===== src/rtl/tdc_meas_sequencer_if.sv =====
// Host-side bundle for the TDC measurement sequencer: burst control, delay-line
// strobes, tap code input and the averaged result handshake.
interface tdc_meas_sequencer_if #(
    parameter int TAPS = 32,
    parameter int CW   = $clog2(TAPS + 1)
);
    logic            start;
    logic            abort;
    logic            launch;
    logic            capture;
    logic [TAPS-1:0] therm;
    logic [CW-1:0]   result;
    logic            res_valid;
    logic            res_ready;
    logic            bubble;
    logic            ovf;
    logic            busy;

    modport master (
        output start, abort, therm, res_ready,
        input  launch, capture, result, res_valid, bubble, ovf, busy
    );

    modport slave (
        input  start, abort, therm, res_ready,
        output launch, capture, result, res_valid, bubble, ovf, busy
    );
endinterface


===== src/rtl/tdc_meas_sequencer.sv =====
// Delay-line TDC sequencer: launches, captures and popcount-encodes 2^AVG_LOG2
// samples per request and returns their truncated average with sticky flags.
//
// state   | meaning
// --------+-----------------------------------------------------------
// IDLE    | waiting for start
// LAUNCH  | launch pulse into the delay line
// WAIT    | SETTLE cycles for the edge to propagate
// CAPTURE | capture strobe, therm latched into samp at the closing edge
// ENCODE  | popcount samp, accumulate, update bubble/ovf working flags
// DONE    | result presented, waiting for res_ready
module tdc_meas_sequencer #(
    parameter int TAPS     = 32,
    parameter int AVG_LOG2 = 2,
    parameter int SETTLE   = 3
) (
    input  logic                  clk,
    input  logic                  rst,
    tdc_meas_sequencer_if.slave   bus
);
    localparam int CW  = $clog2(TAPS + 1);
    localparam int AW  = CW + AVG_LOG2;
    localparam int WCW = $clog2(SETTLE + 1);
    localparam int SCW = AVG_LOG2 + 1;
    localparam logic [SCW-1:0] N_SMP = SCW'(1 << AVG_LOG2);

    typedef enum logic [2:0] {
        IDLE    = 3'd0,
        LAUNCH  = 3'd1,
        WAIT    = 3'd2,
        CAPTURE = 3'd3,
        ENCODE  = 3'd4,
        DONE    = 3'd5
    } state_t;

    state_t          state;
    logic [TAPS-1:0] samp;
    logic [AW-1:0]   acc;
    logic [SCW-1:0]  smp_cnt;
    logic [WCW-1:0]  wait_cnt;
    logic            bub_w;
    logic            ovf_w;

    logic [CW-1:0]   code;
    logic [AW-1:0]   acc_sum;
    logic [SCW-1:0]  smp_nxt;
    logic            bub_hit;
    logic            ovf_hit;

    // Popcount rather than priority-encode so a bubble still yields a sane count.
    always_comb begin
        code = '0;
        for (int i = 0; i < TAPS; i++) begin
            code = code + CW'(samp[i]);
        end
        acc_sum = acc + AW'(code);
        smp_nxt = smp_cnt + SCW'(1);
        bub_hit = (samp & (samp + TAPS'(1))) != '0;
        ovf_hit = &samp;
    end

    always_ff @(posedge clk or posedge rst) begin
        if (rst) begin
            state         <= IDLE;
            samp          <= '0;
            acc           <= '0;
            smp_cnt       <= '0;
            wait_cnt      <= '0;
            bub_w         <= 1'b0;
            ovf_w         <= 1'b0;
            bus.launch    <= 1'b0;
            bus.capture   <= 1'b0;
            bus.result    <= '0;
            bus.res_valid <= 1'b0;
            bus.bubble    <= 1'b0;
            bus.ovf       <= 1'b0;
            bus.busy      <= 1'b0;
        end else if (bus.abort && (state inside {LAUNCH, WAIT, CAPTURE, ENCODE})) begin
            // Partial burst is dropped; delivered result and flags are left alone.
            state       <= IDLE;
            bus.launch  <= 1'b0;
            bus.capture <= 1'b0;
            bus.busy    <= 1'b0;
        end else begin
            case (state)
                IDLE: begin
                    if (bus.start) begin
                        state      <= LAUNCH;
                        bus.launch <= 1'b1;
                        bus.busy   <= 1'b1;
                        acc        <= '0;
                        smp_cnt    <= '0;
                        bub_w      <= 1'b0;
                        ovf_w      <= 1'b0;
                    end
                end
                LAUNCH: begin
                    state      <= WAIT;
                    bus.launch <= 1'b0;
                    wait_cnt   <= WCW'(SETTLE - 1);
                end
                WAIT: begin
                    if (wait_cnt == '0) begin
                        state       <= CAPTURE;
                        bus.capture <= 1'b1;
                    end else begin
                        wait_cnt <= wait_cnt - WCW'(1);
                    end
                end
                CAPTURE: begin
                    state       <= ENCODE;
                    bus.capture <= 1'b0;
                    samp        <= bus.therm;
                end
                ENCODE: begin
                    acc     <= acc_sum;
                    smp_cnt <= smp_nxt;
                    bub_w   <= bub_w | bub_hit;
                    ovf_w   <= ovf_w | ovf_hit;
                    if (smp_nxt == N_SMP) begin
                        state         <= DONE;
                        bus.result    <= CW'(acc_sum >> AVG_LOG2);
                        bus.bubble    <= bub_w | bub_hit;
                        bus.ovf       <= ovf_w | ovf_hit;
                        bus.res_valid <= 1'b1;
                    end else begin
                        state      <= LAUNCH;
                        bus.launch <= 1'b1;
                    end
                end
                DONE: begin
                    if (bus.res_ready) begin
                        state         <= IDLE;
                        bus.res_valid <= 1'b0;
                        bus.busy      <= 1'b0;
                    end
                end
                default: begin
                    state <= IDLE;
                end
            endcase
        end
    end
endmodule


===== src/flat_wrapper.sv =====
// flat-port wrapper written by rule: the top's interface ports become plain ports
module tdc_meas_sequencer_flat 
#(
    parameter int TAPS     = 32,
    parameter int AVG_LOG2 = 2,
    parameter int SETTLE   = 3
)
  (clk, rst, bus_start, bus_abort, bus_therm, bus_res_ready, bus_launch, bus_capture, bus_result, bus_res_valid, bus_bubble, bus_ovf, bus_busy);
  tdc_meas_sequencer_if #(.TAPS(TAPS)) bus_i ();
  input  logic clk;
  input  logic rst;
  input wire logic [$bits(bus_i.start)-1:0] bus_start;
  input wire logic [$bits(bus_i.abort)-1:0] bus_abort;
  input wire logic [$bits(bus_i.therm)-1:0] bus_therm;
  input wire logic [$bits(bus_i.res_ready)-1:0] bus_res_ready;
  output wire logic [$bits(bus_i.launch)-1:0] bus_launch;
  output wire logic [$bits(bus_i.capture)-1:0] bus_capture;
  output wire logic [$bits(bus_i.result)-1:0] bus_result;
  output wire logic [$bits(bus_i.res_valid)-1:0] bus_res_valid;
  output wire logic [$bits(bus_i.bubble)-1:0] bus_bubble;
  output wire logic [$bits(bus_i.ovf)-1:0] bus_ovf;
  output wire logic [$bits(bus_i.busy)-1:0] bus_busy;
  assign bus_i.start = bus_start;
  assign bus_i.abort = bus_abort;
  assign bus_i.therm = bus_therm;
  assign bus_i.res_ready = bus_res_ready;
  assign bus_launch = bus_i.launch;
  assign bus_capture = bus_i.capture;
  assign bus_result = bus_i.result;
  assign bus_res_valid = bus_i.res_valid;
  assign bus_bubble = bus_i.bubble;
  assign bus_ovf = bus_i.ovf;
  assign bus_busy = bus_i.busy;
  tdc_meas_sequencer #(.TAPS(TAPS), .AVG_LOG2(AVG_LOG2), .SETTLE(SETTLE)) u_core (.clk(clk), .rst(rst), .bus(bus_i));
endmodule

===== config.mk =====
export PLATFORM = asap7
export DESIGN_NAME = tdc_meas_sequencer_flat
export DESIGN_NICKNAME = d
export VERILOG_FILES = /design/src/rtl/tdc_meas_sequencer_if.sv /design/src/rtl/tdc_meas_sequencer.sv /design/src/flat_wrapper.sv
export SDC_FILE = /design/constraint.sdc
export NUM_CORES = 1
export LEC_CHECK = 0
export ABC_AREA = 1
export BUFFER_PORTS_ARGS = -buffer_cell BUFx3_ASAP7_75t_R
export CAP_MARGIN = 20
export CELL_PAD_IN_SITES_DETAIL_PLACEMENT = 0
export CELL_PAD_IN_SITES_GLOBAL_PLACEMENT = 1
export CORE_ASPECT_RATIO = 0.9
export CORE_MARGIN = 0.75
export CORE_UTILIZATION = 51
export CORNER = BC
export DETAILED_ROUTE_END_ITERATION = 12
export GPL_TIMING_DRIVEN = 0
export MAX_ROUTING_LAYER = M5
export PLACE_DENSITY_LB_ADDON = 0.1
export SYNTH_ARGS = -nofsm -noshare
export SYNTH_HDL_FRONTEND = slang
export SYNTH_SLANG_ARGS = --single-unit

===== constraint.sdc =====
# times in ps, capacitances in fF
create_clock -name clk -period 1010 [get_ports clk]
set_input_delay 0 -clock clk [delete_from_list [all_inputs] [get_ports clk]]
set_output_delay 0 -clock clk [all_outputs]
set_load 1 [all_outputs]

# Word level (Yosys, flattened, before mapping)
# Index checks and enable logic that the tools add are counted.
word_totals:
  register_bits: 62
classes:
  add_sub_neg: 35
  n_eq_ne: 14
  n_mux: 27
  bitwise_logic: 4
  reduce_logical: 21
ops:
  columns: ["operator", "count"]
  rows:
  - ["adder 6 x 1 -> 6 bit", 30]
  - ["adder 32 x 1 -> 32 bit, second input constant", 1]
  - ["bitwise AND 32 bit", 1]
  - ["AND reduction 32 bit", 1]
  - ["nonzero test 32 bit", 1]
  - ["2-to-1 mux 3 bit", 6]
  - ["case mux 3 bit (6 select lines)", 1]
  - ["AND reduction 3 bit", 6]
  - ["case mux 8 bit (2 select lines)", 1]
  - ["case mux 1 bit (2 select lines)", 5]
  - ["== test 3 bit, second input constant", 3]
  - ["2-to-1 mux 1 bit", 9]
  - ["adder 8 x 6 -> 8 bit", 1]
  - ["2-to-1 mux 8 bit", 1]
  - ["!= test 2 bit, second input constant", 4]
  - ["nonzero test 4 bit", 2]
  - ["== test 3 x 2 -> 1 bit, second input constant", 2]
  - ["!= test 3 x 2 -> 1 bit, second input constant", 2]
  - ["!= test 3 bit, second input constant", 2]
  - ["case mux 3 bit (2 select lines)", 1]
  - ["nonzero test 2 bit", 3]
  - ["nonzero test 3 bit", 2]
  - ["case mux 2 bit (2 select lines)", 1]
  - ["AND reduction 2 bit", 2]
  - ["other kinds (12)", 13]

# Depth between registers and ports, before layout
# Gate-level depths: netlist of the first run.
depth:
  depth_word: 33
  ltp_mapped: 26
  ltp_nobuf: 26

# Worst setup path after synthesis of the first run
# Ideal clock, no wire load.
synth_timing:
  path_type: "register to register"
  from: "register u_core.samp[1]"
  to: "register u_core.acc[7]"
  setup_ps: 15.4
  t_arrival_ps: 639.1
  required_ps: 994.6
  path_slack_ps: 355.6
  path_stages_with_launch: 25
  cell_sequence: "DFFASRHQNx1 > XNOR2x2 > FAx1 > INVx1 > FAx1 > INVx1 > FAx1 > INVx1 > FAx1 > INVx1 > FAx1 > INVx1 > FAx1 > FAx1 > INVx1 > FAx1 > FAx1 > FAx1 > FAx1 > INVx1 > AOI21x1 > OAI21x1 > OAI21x1 > NAND2x1 > OAI21x1"
synth_via:
  elab_chain_cells: 33
synth_lines:
  columns: ["element", "line", "source"]
  rows:
  - ["from (decl)", "tdc_meas_sequencer.sv:37", "logic [TAPS-1:0] samp;"]
  - ["from (signal assigned)", "tdc_meas_sequencer.sv:113", "samp <= bus.therm;"]
  - ["adder 1 x 1 -> 2 bit", "tdc_meas_sequencer.sv:54", "code = code + CW'(samp[i]);"]
  - ["adder 6 x 1 -> 6 bit (30 in series)", "tdc_meas_sequencer.sv:54", null]
  - ["adder 8 x 6 -> 8 bit", "tdc_meas_sequencer.sv:56", "acc_sum = acc + AW'(code);"]
  - ["case mux 8 bit (2 select lines)", "tdc_meas_sequencer.sv:85", "case (state)"]
  - ["to (signal assigned)", "tdc_meas_sequencer.sv:116", "acc <= acc_sum;"]
  - ["to (decl)", "tdc_meas_sequencer.sv:38", "logic [AW-1:0] acc;"]
# Every way passes these cells.
# A chain may end at the register's enable or synchronous reset.

# Worst setup path after layout of the first run
# Ends and elaborated chain as after synthesis.

==> results of run 1 <==
-- state kept, by name, summed over array words and instances (netlist names), 2 cells and up --
register / flops
u_core.state: 3
u_core.samp: 32
u_core.wait_cnt: 2
u_core.smp_cnt: 3
u_core.bus.result: 6
u_core.acc: 8
-- worst min-delay path: stages --
cell,delay [ps]
BUFx2_ASAP7_75t_R,11
BUFx3_ASAP7_75t_R,11
BUFx2_ASAP7_75t_R,12
AO21x1_ASAP7_75t_R,13
BUFx2_ASAP7_75t_R,12
-- layer usage --
metal  up-vias  track usage [%]  share of wire (%)
M7           -                -                  0
M6           0                -                  0
M5           0             3.18                3.4
M4          42             2.93                7.8
M3         233             21.9                 51
M2        2565             24.8                 38
M1        1779                -                  -
-- path summary, 6_finish.rpt --
path | cells after the start | start | slack [ps] | end
hold reg to reg | 1 | u_core.bus.res_valid$_DFFE_PP0P_ | 40 | u_core.bus.res_valid$_DFFE_PP0P_
min in group asynchronous | 6 | rst | 10 | u_core.samp[12]$_DFFE_PP0P_
setup reg to reg | 24 | u_core.samp[1]$_DFFE_PP0P_ | 319 | u_core.acc[7]$_DFFE_PP0P_
max in group asynchronous | 7 | rst | 943 | u_core.samp[13]$_DFFE_PP0P_
hold / removal | 5 | bus_therm[28] | 2 | u_core.samp[28]$_DFFE_PP0P_
setup / recovery | 24 | u_core.samp[1]$_DFFE_PP0P_ | 319 | u_core.acc[7]$_DFFE_PP0P_
-- cell families (layout without fill, tap and decap cells) --
| kind of cell | after synthesis | count (layout) | synth area share, % |
|---|---|---|---|
| buffers and inverters | 102 | 300 | 8.16 |
| other | 1 | 62 | 0.0726 |
| flip-flops | 62 | 62 | 39.0 |
| XOR/XNOR | 10 | 10 | 2.66 |
| AND/OR/NAND/NOR | 145 | 145 | 23.6 |
| adder cells (fa/ha/maj) | 30 | 30 | 9.92 |
| AO/OA/AOI/OAI | 96 | 96 | 16.5 |
-- layout by cell type (no fill, tap or decap), drive strengths merged --
cell type,Yosys,routed
AND2,14,14
OR2,2,2
AO32,2,2
DFFASRHQN,62,62
AOI21,15,15
OA21,3,3
MAJ,2,2
AO22,6,6
XOR2,7,7
FA,28,28
AOI22,1,1
BUF,10,208
OR4,1,1
OAI21,16,16
OAI22,2,2
AND4,1,1
NAND2,25,25
XNOR2,3,3
OR5,1,1
TIEHI,1,62
NOR3,4,4
AO21,50,50
AND3,16,16
AOI221,1,1
NAND3,9,9
OR3,2,2
NOR2,70,70
INV,92,92
-- stage by stage --
stage                     hold WS (ps)  setup WS, ps  cells  cell area, um^2  util (%)
final                             2.44           319    779             81.2      71.0
after detailed placement          13.9           318    630             69.6      60.9
after CTS                       -0.807           314    774             80.8      70.6
after floorplan                   2.92           356    507             62.9         -
after global routing             0.228           280    779             81.2      71.0
after global placement            13.8           321    629             69.3      60.6
-- area by class of cell --
cell class              count  share of cell area, %
multi-input cells         281                   39.2
flip-flops and latches     62                   29.0
repair buffers            184                   17.7
inverters                  92                   5.17
tie cells                  62                   3.34
well taps                  74                   2.66
clock buffers              14                   2.10
plain buffers              10                  0.898
==> impl_metrics.sql, run 1 <==
INSERT INTO impl_metrics (metric_group, metric, value, unit) VALUES
('global_route', 'grt_overflow', '0', ''),
('clock_tree', 'cts.path.max_buffers', '2', ''),
('clock_tree', 'ctsRootBufferMaster', 'BUFx4_ASAP7_75t_R', ''),
('synth', 'dominantRegCellSynth', 'DFFASRHQNx1_ASAP7_75t_R', ''),
('floorplanning', 'rows', '37', ''),
('worst_setup_path', 'critPathBufInv', '7', ''),
('timing', 'worst_slew_margin_rel', '79.5', '%'),
('worst_setup_path', 'timing.critical_path.cells', 'XNOR2x2, FAx1, INVx1, FAx1, INVx1, FAx1, INVx1, FAx1, INVx1, FAx1, INVx1, FAx1, FAx1, INVx1, FAx1, FAx1, FAx1, FAx1, INVx1, AOI21x1, OAI21x1, OAI21x1, NAND2x1, OAI21x1', ''),
('placement', 'hpwlAfterDp', '837', 'um'),
('global_route', 'global_route_wire_length_before_repair', '2090', 'um'),
('finish', 'layout-area-overhead-vs-synth', '34.7', '%'),
('finish', 'regArea', '23.5', 'um^2'),
('timing', 'timing.final.hold_violations', '0', ''),
('worst_setup_path', 'crit_path_max_fanout', '5', ''),
('clock_tree', 'cts_buffers', '9', ''),
('timing', 'finalCritPeriodShare', '68.4', '%'),
('synth', 'synth.cell_area', '60.2', 'um^2'),
('worst_setup_path', 'crit_path_frequent_cell', 'FAx1_ASAP7_75t_R', ''),
('drt', 'wl_m4', '93', 'um'),
('floorplanning', 'floorplan.initialDensity', '52.7', '%'),
('floorplanning', 'core_footprint', '114', 'um^2'),
('worst_setup_path', 'start_to_end_type_of_the_worst_setup_path', 'register to register', ''),
('synth', 'post-synth-top-area-fraction', '39.0', '%'),
('clock_tree', 'cts_max_level', '3', ''),
('synth', 'yosysTopAreaCell', 'DFFASRHQNx1_ASAP7_75t_R', ''),
('global_route', 'groute.usage.overall', '14.1', '%'),
('drt', 'detail_route.iter0.violations', '92', ''),
('synth', 'synth_area_leaders', 'DFFASRHQNx1_ASAP7_75t_R 39%, NOR2x1_ASAP7_75t_R 9.9%, FAx1_ASAP7_75t_R 9.5%, AO21x1_ASAP7_75t_R 7.3%, INVx1_ASAP7_75t_R 6.5%', ''),
('worst_setup_path', 'cpPeakStageDelay', '61', 'ps'),
('timing', 'maxClockFrequency', '1450', 'MHz'),
('synth', 'synth_async_sr_flop_share', '100', '%'),
('worst_setup_path', 'endpoint_kind', 'register', ''),
('clock_tree', 'cts-hold-fix-buffers', '130', ''),
('synth', 'synth_most_common_cell', 'INVx1_ASAP7_75t_R', ''),
('worst_setup_path', 'required', '1042', 'ps'),
('clock_tree', 'cts_repair_resize_count', '0', ''),
('clock_tree', 'worstSkewPairLatency', '46', 'ps'),
('worst_setup_path', 'worstSetupStartpointType', 'register', ''),
('worst_setup_path', 'slowest_stage', 'DFFASRHQNx1_ASAP7_75t_R', ''),
('outcome', 'status', 'complete, no violations', ''),
('job', 'cap_viol_max_count', '0', ''),
('placement', 'portBuffers', '48', ''),
('floorplanning', 'fp.dieW', '13.0', 'um'),
('floorplanning', 'num_io_pins', '49', ''),
('drt', 'vias_per_cell', '5.93', ''),
('global_route', 'grt_start_max_net_pins', '33', ''),
('timing', 'report.final.setup_viol', '0', ''),
('timing', 'final_max_slew_viol_count', '0', ''),
('floorplanning', 'chipHeight', '11.8', 'um'),
('finish', 'layout.filler_cells', '593', ''),
('placement', 'place_congestion', '0.612', ''),
('clock_tree', 'postCtsSetupBuffers', '0', ''),
('finish', 'number_of_nets_at_the_end_of_the_flow', '767', ''),
('clock_tree', 'cts_sinks', '62', ''),
('synth', 'synth.ff_latch_count', '62', ''),
('drt', 'wl', '1190', 'um'),
('clock_tree', 'cts.reportedPaths.clkPinSlew', '14', 'ps'),
('synth', 'yosys_warnings', '1', ''),
('drt', 'first_pass_iters', '3', ''),
('drt', 'average_wire_per_standard_cell', '1.53', 'um'),
('synth', 'sequential_cell_area_fraction_in_the_yosys_report', '39.0', '%'),
('synth', 'netlist_instances', '446', ''),
('worst_setup_path', 'top_delay_family_on_crit_path', 'adder cells', ''),
('timing', 'tightestPinTransition', '65.5', 'ps'),
('floorplanning', 'die_area', '153', 'um^2'),
('global_route', 'via_count_of_the_first_global_routing_pass', '4643', ''),
('clock_tree', 'cts_tree', 'built', ''),
('drt', 'drt-m2-wl', '449', 'um'),
('finish', 'antenna_cells', '0', ''),
('synth', 'synth_common_cells', '90 x INVx1_ASAP7_75t_R, 68 x NOR2x1_ASAP7_75t_R, 62 x DFFASRHQNx1_ASAP7_75t_R', ''),
('timing', 'clock_skew', '2.81', 'ps');
Power of run 1 is left out: the tool's default activity adds up to more than one toggle a clock period on the data nets, which glitch-free logic cannot reach.
==> inputs of run 2 (changes only) <==
- ABC_AREA: 1 -> 0
- CORE_UTILIZATION: 51 -> 43
- clock period: 1010 -> 570 ps (I/O delays scaled with it)
==> run 2 against run 1 <==
The flow now finishes with violations (negative setup slack). Design area increased by 1.3%. Final cell count grew 0.77%. Sequential share of layout area decreased by 0.39 points. Critical path depth grew 1. Global-route usage decreased by 2.6 points. Critical endpoint is now u_core.bus.result[5]$_DFFE_PP0P_.
==> impl_metrics.sql, run 2 <==
INSERT INTO impl_metrics (metric_group, metric, value, unit) VALUES
('worst_setup_path', 'worstReg2RegStart', 'u_core.samp[4]$_DFFE_PP0P_', ''),
('drt', 'drt-m2-wl', '508', 'um'),
('placement', 'hpwlAfterDp', '823', 'um'),
('drt', 'antenna_left', '0', ''),
('hold_path', 'min_path_type', 'primary input to async pin', ''),
('global_route', 'global_route_wire_length_before_repair', '2000', 'um'),
('synth', 'synth_async_sr_flop_share', '100', '%'),
('clock_tree', 'cts_sinks', '62', ''),
('worst_setup_path', 'timing.critical_path.arrival', '715', 'ps'),
('floorplanning', 'die_area', '175', 'um^2'),
('synth', 'post_synth_num_cell_types', '36', ''),
('clock_tree', 'cts_buffers', '9', ''),
('timing', 'rsz_0062_raised_after_global_routing', 'yes', ''),
('clock_tree', 'cts_max_level', '3', ''),
('synth', 'synthXorXnorAreaFrac', '3.26', '%'),
('clock_tree', 'ctsRootBufferMaster', 'BUFx4_ASAP7_75t_R', ''),
('synth', 'yosys_warnings', '1', ''),
('finish', 'number_of_nets_at_the_end_of_the_flow', '765', ''),
('drt', 'first_pass_iters', '4', ''),
('synth', 'synth-adder-area-share', '11.2', '%'),
('timing', 'final_max_slew_viol_count', '0', ''),
('floorplanning', 'fp.dieW', '13.9', 'um'),
('floorplanning', 'chipHeight', '12.6', 'um'),
('floorplanning', 'floorplan.initialDensity', '44.4', '%'),
('timing', 'clock_skew', '2.86', 'ps'),
('synth', 'synth_comb_area_leader', 'simple AND/OR/NAND/NOR gates', ''),
('worst_setup_path', 'start_to_end_type_of_the_worst_setup_path', 'register to register', ''),
('drt', 'vias_per_cell', '6.00', ''),
('drt', 'wl_m3', '578', 'um'),
('worst_setup_path', 'worstSetupStartpointType', 'register', ''),
('synth', 'synth_area_leaders', 'DFFASRHQNx1_ASAP7_75t_R 40%, FAx1_ASAP7_75t_R 9.7%, OA21x2_ASAP7_75t_R 8.6%, NAND2x1_ASAP7_75t_R 8.3%, INVx1_ASAP7_75t_R 5.4%', ''),
('global_route', 'grt_start_max_net_pins', '36', ''),
('drt', 'routed-via-count', '4707', ''),
('global_route', 'via_count_of_the_first_global_routing_pass', '4441', ''),
('worst_setup_path', 'worstRegToRegCells', '25', ''),
('placement', 'pre_cts_slack', '-130', 'ps'),
('synth', 'synth_simple_gate_area_share', '19.5', '%'),
('floorplanning', 'num_io_pins', '49', ''),
('synth', 'dominantRegCellSynth', 'DFFASRHQNx1_ASAP7_75t_R', ''),
('finish', 'antenna_cells', '0', ''),
('timing', 'tightestPinTransition', '87.9', 'ps'),
('finish', 'mostFrequentLayoutCells', '160 x BUFx2_ASAP7_75t_R, 71 x INVx1_ASAP7_75t_R, 62 x BUFx3_ASAP7_75t_R, 62 x DFFASRHQNx1_ASAP7_75t_R, 62 x TIEHIx1_ASAP7_75t_R', ''),
('finish', 'final_layout_size_suffix_gt1_share', '49.2', '%'),
('worst_setup_path', 'crit_path_max_fanout', '6', ''),
('clock_tree', 'cts.path.max_buffers', '2', ''),
('clock_tree', 'cts_tree', 'built', ''),
('timing', 'finalWorstSetupSlack', '-113', 'ps'),
('synth', 'netlist_instances', '424', ''),
('drt', 'detail_route.iter0.violations', '122', ''),
('drt', 'wl', '1190', 'um'),
('floorplanning', 'core_footprint', '133', 'um^2'),
('synth', 'synth.ff_latch_count', '62', ''),
('placement', 'place_congestion', '0.575', ''),
('finish', 'final_cell_count_no_fill', '785', ''),
('placement', 'portBuffers', '47', ''),
('synth', 'synth_common_cells', '73 x INVx1_ASAP7_75t_R, 62 x DFFASRHQNx1_ASAP7_75t_R, 56 x NAND2x1_ASAP7_75t_R', ''),
('synth', 'syn_avg_cell_area', '0.139', 'um^2'),
('placement', 'placedCellCount', '613', ''),
('worst_setup_path', 'rr_endpoint', 'u_core.bus.result[5]$_DFFE_PP0P_', ''),
('clock_tree', 'worstSkewPairLatency', '47', 'ps'),
('finish', 'top_registers', 'u_core.samp: 32 flops, u_core.acc: 8 flops, u_core.bus.result: 6 flops', ''),
('global_route', 'groute.usage.overall', '11.4', '%'),
('timing', 'maxClockFrequency', '1460', 'MHz'),
('floorplanning', 'rows', '40', ''),
('finish', 'layout-area-overhead-vs-synth', '39.3', '%'),
('worst_setup_path', 'r2r_setup_slack', '-113', 'ps'),
('synth', 'synth_compound_area_share', '18.5', '%'),
('drt', 'average_wire_per_standard_cell', '1.52', 'um'),
('outcome', 'violations', 'negative setup slack', ''),
('timing', 'finalCritPeriodShare', '120', '%'),
('timing', 'worst_slew_margin_rel', '72.5', '%'),
('clock_tree', 'cts.reportedPaths.clkPinSlew', '16', 'ps'),
('outcome', 'status', 'complete, but fails checks', ''),
('finish', 'mostFrequentLayoutCell', 'BUFx2_ASAP7_75t_R', ''),
('worst_setup_path', 'required', '603', 'ps'),
('synth', 'synth.cell_area', '59.0', 'um^2'),
('finish', 'layout.filler_cells', '734', ''),
('worst_setup_path', 'endpoint_kind', 'register', ''),
('drt', 'wl_m4', '80', 'um'),
('synth', 'yosysTopAreaCell', 'DFFASRHQNx1_ASAP7_75t_R', ''),
('synth', 'post-synth-top-area-fraction', '39.8', '%'),
('timing', 'timing.final.hold_violations', '0', ''),
('drt', 'detail_route.drc_violations', '0', ''),
('timing', 'report.final.setup_viol', '12', ''),
('worst_setup_path', 'setup.worst_path.start', 'u_core.samp[4]$_DFFE_PP0P_', ''),
('synth', 'synth_most_common_cell', 'INVx1_ASAP7_75t_R', ''),
('finish', 'largest_register_ffs', '32', ''),
('timing', 'final_period_minus_worst_setup_slack', '683', 'ps'),
('job', 'cap_viol_max_count', '0', ''),
('global_route', 'grt_overflow', '0', ''),
('finish', 'top_register', 'u_core.samp', ''),
('synth', 'sequential_cell_area_fraction_in_the_yosys_report', '39.8', '%');
## run 2: final cells by class
type	count	area [um^2]	share of cell area, %
plain buffers	18	1.31	1.60
well taps	80	2.33	2.84
repair buffers	204	16.1	19.6
inverters	73	3.22	3.92
clock buffers	15	1.94	2.36
tie cells	62	2.71	3.30
clock inverters	1	0.0875	0.106
flip-flops and latches	62	23.5	28.6
multi-input cells	270	31.0	37.7
## run 2: logic make-up (layout without fill, tap and decap cells)
family / count (synthesis) / count (layout)
and+or+nand+nor: 126 / 126
AOI/OAI and AO/OA: 97 / 97
buffers and inverters: 91 / 311
DFF: 62 / 62
adders and majority gates: 35 / 35
xor gates and xnor gates: 12 / 12
other: 1 / 62
## run 2: layer usage
| layer | global-route usage, % | part of all wire [%] | vias up |
|---|---|---|---|
| M1 | - | - | 1824 |
| M2 | 21.3 | 43 | 2638 |
| M3 | 16.7 | 48 | 215 |
| M4 | 3.06 | 6.7 | 30 |
| M5 | 1.84 | 2.1 | 0 |
| M6 | - | 0 | 0 |
| M7 | - | 0 | - |
## run 2: how the worst max path moves through the flow
stage	depth (start not counted)	slack, ps	end
floorplan	26	-95	u_core.bus.result[5]$_DFFE_PP0P_
CTS	24	-123	u_core.bus.result[5]$_DFFE_PP0P_
global route	26	-139	u_core.bus.result[5]$_DFFE_PP0P_
detailed placement	23	-130	u_core.bus.result[5]$_DFFE_PP0P_
finish	25	-113	u_core.bus.result[5]$_DFFE_PP0P_
global placement	23	-126	u_core.bus.result[5]$_DFFE_PP0P_
## run 2: timing repair
| item | CTS | global route |
|---|---|---|
| hold endpoints to repair | 64 | 11 |
| cloned | 0 | 0 |
| hold buffers | 129 | 11 |
| setup buffers | 14 | 2 |
| pin swaps | 9 | 7 |
| setup endpoints to repair | 12 | 12 |
| gates resized for setup | 0 | 1 |
## run 2: critical path, cell delays in order (launching register included)
cell	delay, ps
DFFASRHQNx1_ASAP7_75t_R	63
FAx1_ASAP7_75t_R	43
INVx1_ASAP7_75t_R	14
FAx1_ASAP7_75t_R	36
INVx1_ASAP7_75t_R	14
FAx1_ASAP7_75t_R	41
INVx1_ASAP7_75t_R	16
FAx1_ASAP7_75t_R	41
INVx1_ASAP7_75t_R	14
FAx1_ASAP7_75t_R	41
INVx1_ASAP7_75t_R	16
FAx1_ASAP7_75t_R	43
FAx1_ASAP7_75t_R	23
INVx1_ASAP7_75t_R	13
FAx1_ASAP7_75t_R	21
INVx1_ASAP7_75t_R	15
FAx1_ASAP7_75t_R	34
INVx1_ASAP7_75t_R	15
FAx1_ASAP7_75t_R	25
FAx1_ASAP7_75t_R	28
INVx1_ASAP7_75t_R	13
OR2x2_ASAP7_75t_R	19
MAJx2_ASAP7_75t_R	24
AO21x1_ASAP7_75t_R	18
XNOR2x2_ASAP7_75t_R	21
AO21x1_ASAP7_75t_R	13
## run 2: stage by stage
step | cell area, um^2 | setup TNS (ps) | hold WS [ps] | util, %
2_1_floorplan | 61.8 | -638 | 4.83 | -
3_3_place_gp | 68.2 | -994 | 15.4 | 51.3
3_5_place_dp | 68.5 | -1049 | 15.5 | 51.5
4_1_cts | 81.3 | -971 | -0.372 | 61.1
5_1_grt | 82.2 | -1167 | 0.284 | 61.9
6_report | 82.2 | -875 | 1.52 | 61.9
Power of run 2 is left out for the same reason.
==> inputs of run 3 (changes only) <==
- MAX_ROUTING_LAYER: M5 -> unset
==> run 3 against run 2 <==
The run still ends with negative setup slack unresolved. Largest cell class unchanged. Highest routed layer unchanged. Routed wire length is essentially flat. Setup slack better by 0.086 ps. Hold slack gained 0.057 ps.
==> impl_metrics.sql, run 3 (synthesis results as in run 2) <==
INSERT INTO impl_metrics (metric_group, metric, value, unit) VALUES
('outcome', 'status', 'complete, but fails checks', ''),
('outcome', 'violations', 'negative setup slack', ''),
('floorplanning', 'chipHeight', '12.6', 'um'),
('clock_tree', 'cts.reportedPaths.clkPinSlew', '16', 'ps'),
('timing', 'worst_slew_margin_rel', '72.3', '%'),
('drt', 'average_wire_per_standard_cell', '1.52', 'um'),
('clock_tree', 'cts_buffers', '9', ''),
('worst_setup_path', 'crit_path_max_fanout', '2', ''),
('drt', 'detail_route.iter0.violations', '104', ''),
('drt', 'first_pass_iters', '4', ''),
('global_route', 'global_route_wire_length_before_repair', '2000', 'um'),
('worst_setup_path', 'timing.critical_path.arrival', '715', 'ps'),
('floorplanning', 'rows', '40', ''),
('floorplanning', 'fp.dieW', '13.9', 'um'),
('timing', 'timing.final.hold_violations', '0', ''),
('finish', 'layout-area-overhead-vs-synth', '39.3', '%'),
('drt', 'antenna_left', '0', ''),
('worst_setup_path', 'required', '603', 'ps'),
('floorplanning', 'core_footprint', '133', 'um^2'),
('drt', 'routed-via-count', '4731', ''),
('timing', 'finalWorstSetupSlack', '-113', 'ps'),
('finish', 'antenna_cells', '0', ''),
('timing', 'finalCritPeriodShare', '120', '%'),
('drt', 'vias_per_cell', '6.03', ''),
('clock_tree', 'ctsRootBufferMaster', 'BUFx4_ASAP7_75t_R', ''),
('global_route', 'grt_overflow', '0', ''),
('placement', 'hpwlAfterDp', '823', 'um'),
('finish', 'mostFrequentLayoutCells', '160 x BUFx2_ASAP7_75t_R, 71 x INVx1_ASAP7_75t_R, 62 x BUFx3_ASAP7_75t_R, 62 x DFFASRHQNx1_ASAP7_75t_R, 62 x TIEHIx1_ASAP7_75t_R', ''),
('placement', 'portBuffers', '47', ''),
('worst_setup_path', 'worstSetupStartpointType', 'register', ''),
('drt', 'wl_m3', '583', 'um'),
('finish', 'largest_register_ffs', '32', ''),
('finish', 'final_cell_count_no_fill', '785', ''),
('placement', 'place_congestion', '0.521', ''),
('timing', 'whs', '1.58', 'ps'),
('drt', 'wl_m4', '88', 'um'),
('timing', 'maxClockFrequency', '1460', 'MHz'),
('timing', 'final_max_slew_viol_count', '0', ''),
('job', 'cap_viol_max_count', '0', ''),
('timing', 'clock_skew', '2.86', 'ps'),
('timing', 'report.final.setup_viol', '12', ''),
('drt', 'detail_route.drc_violations', '0', ''),
('clock_tree', 'cts_max_level', '3', ''),
('finish', 'finish.instance_area', '82.2', 'um^2'),
('finish', 'final_layout_size_suffix_gt1_share', '49.2', '%'),
('timing', 'rsz_0062_raised_after_global_routing', 'yes', ''),
('clock_tree', 'cts.path.max_buffers', '2', ''),
('finish', 'mostFrequentLayoutCell', 'BUFx2_ASAP7_75t_R', ''),
('worst_setup_path', 'endpoint_kind', 'register', ''),
('finish', 'top_registers', 'u_core.samp: 32 flops, u_core.acc: 8 flops, u_core.bus.result: 6 flops', ''),
('clock_tree', 'worstSkewPairLatency', '47', 'ps'),
('placement', 'placedCellCount', '613', ''),
('drt', 'wl', '1190', 'um'),
('finish', 'number_of_nets_at_the_end_of_the_flow', '765', ''),
('floorplanning', 'die_area', '175', 'um^2'),
('drt', 'drt-m2-wl', '503', 'um'),
('finish', 'top_register', 'u_core.samp', ''),
('clock_tree', 'cts_tree', 'built', ''),
('global_route', 'via_count_of_the_first_global_routing_pass', '4436', ''),
('floorplanning', 'floorplan.initialDensity', '44.4', '%'),
('timing', 'final_period_minus_worst_setup_slack', '683', 'ps'),
('global_route', 'grt_start_max_net_pins', '36', ''),
('floorplanning', 'num_io_pins', '49', ''),
('hold_path', 'min_path_type', 'primary input to async pin', ''),
('placement', 'placement.cell_area', '68.5', 'um^2'),
('worst_setup_path', 'start_to_end_type_of_the_worst_setup_path', 'register to register', ''),
('clock_tree', 'cts_sinks', '62', ''),
('timing', 'tightestPinTransition', '88.8', 'ps'),
('global_route', 'groute.usage.overall', '8.73', '%');
[run 3: cell type report]
cell class / instances / area, um^2
fillers: 734 / 50.7
flip-flops and latches: 62 / 23.5
well taps: 80 / 2.33
multi-input cells: 270 / 31.0
plain buffers: 18 / 1.31
clock inverters: 1 / 0.0875
repair buffers: 204 / 16.1
inverters: 73 / 3.22
clock buffers: 15 / 1.94
tie cells: 62 / 2.71
[run 3: path summary, 6_finish.rpt]
path	cells after the start	startpoint	slack (ps)	endpoint
min in group clk	5	bus_therm[11]	2	u_core.samp[11]$_DFFE_PP0P_
max	26	u_core.samp[0]$_DFFE_PP0P_	-113	u_core.bus.result[5]$_DFFE_PP0P_
max in group asynchronous	6	rst	524	u_core.samp[9]$_DFFE_PP0P_
min reg2reg	1	u_core.smp_cnt[2]$_DFFE_PP0P_	40	u_core.smp_cnt[2]$_DFFE_PP0P_
max reg2reg	26	u_core.samp[0]$_DFFE_PP0P_	-113	u_core.bus.result[5]$_DFFE_PP0P_
min	6	rst	2	u_core.samp[26]$_DFFE_PP0P_
[run 3: routing by layer]
| metal | vias to the layer above | track usage, % | part of all wire (%) |
|---|---|---|---|
| M4 | 30 | 3.18 | 7.4 |
| M5 | 0 | 1.56 | 1.6 |
| M6 | 0 | 0 | 0 |
| M3 | 230 | 17.0 | 49 |
| M1 | 1824 | - | - |
| M2 | 2647 | 21.2 | 42 |
| M7 | - | 0 | 0 |
[run 3: worst max-delay path: stages (launching register included)]
cell and delay, ps:
DFFASRHQNx1_ASAP7_75t_R 47, XNOR2x2_ASAP7_75t_R 30, FAx1_ASAP7_75t_R 31, INVx1_ASAP7_75t_R 14, FAx1_ASAP7_75t_R 36, INVx1_ASAP7_75t_R 14, FAx1_ASAP7_75t_R 40, INVx1_ASAP7_75t_R 16
FAx1_ASAP7_75t_R 41, INVx1_ASAP7_75t_R 14, FAx1_ASAP7_75t_R 41, INVx1_ASAP7_75t_R 16, FAx1_ASAP7_75t_R 43, FAx1_ASAP7_75t_R 23, INVx1_ASAP7_75t_R 13, FAx1_ASAP7_75t_R 22
INVx1_ASAP7_75t_R 15, FAx1_ASAP7_75t_R 34, INVx1_ASAP7_75t_R 15, FAx1_ASAP7_75t_R 25, FAx1_ASAP7_75t_R 28, INVx1_ASAP7_75t_R 13, OR2x2_ASAP7_75t_R 19, MAJx2_ASAP7_75t_R 24
AO21x1_ASAP7_75t_R 18, XNOR2x2_ASAP7_75t_R 21, AO21x1_ASAP7_75t_R 13
[run 3: what timing repair did]
item,4_1_cts,5_1_grt
setup buffers,14,2
endpoints found under the setup margin,12,12
pin swaps,9,7
endpoints found under the hold margin,64,11
hold buffers,129,11
gates resized for setup,0,1
[run 3: per-stage QoR]
step	setup slack, ps	utilization, %	TNS (ps)
finish	-113	61.9	-872
detailed placement	-130	51.5	-1047
floorplan	-95.0	-	-638
CTS	-122	61.1	-969
global placement	-126	51.3	-993
global route	-139	61.9	-1167
Power of run 3 is left out for the same reason.
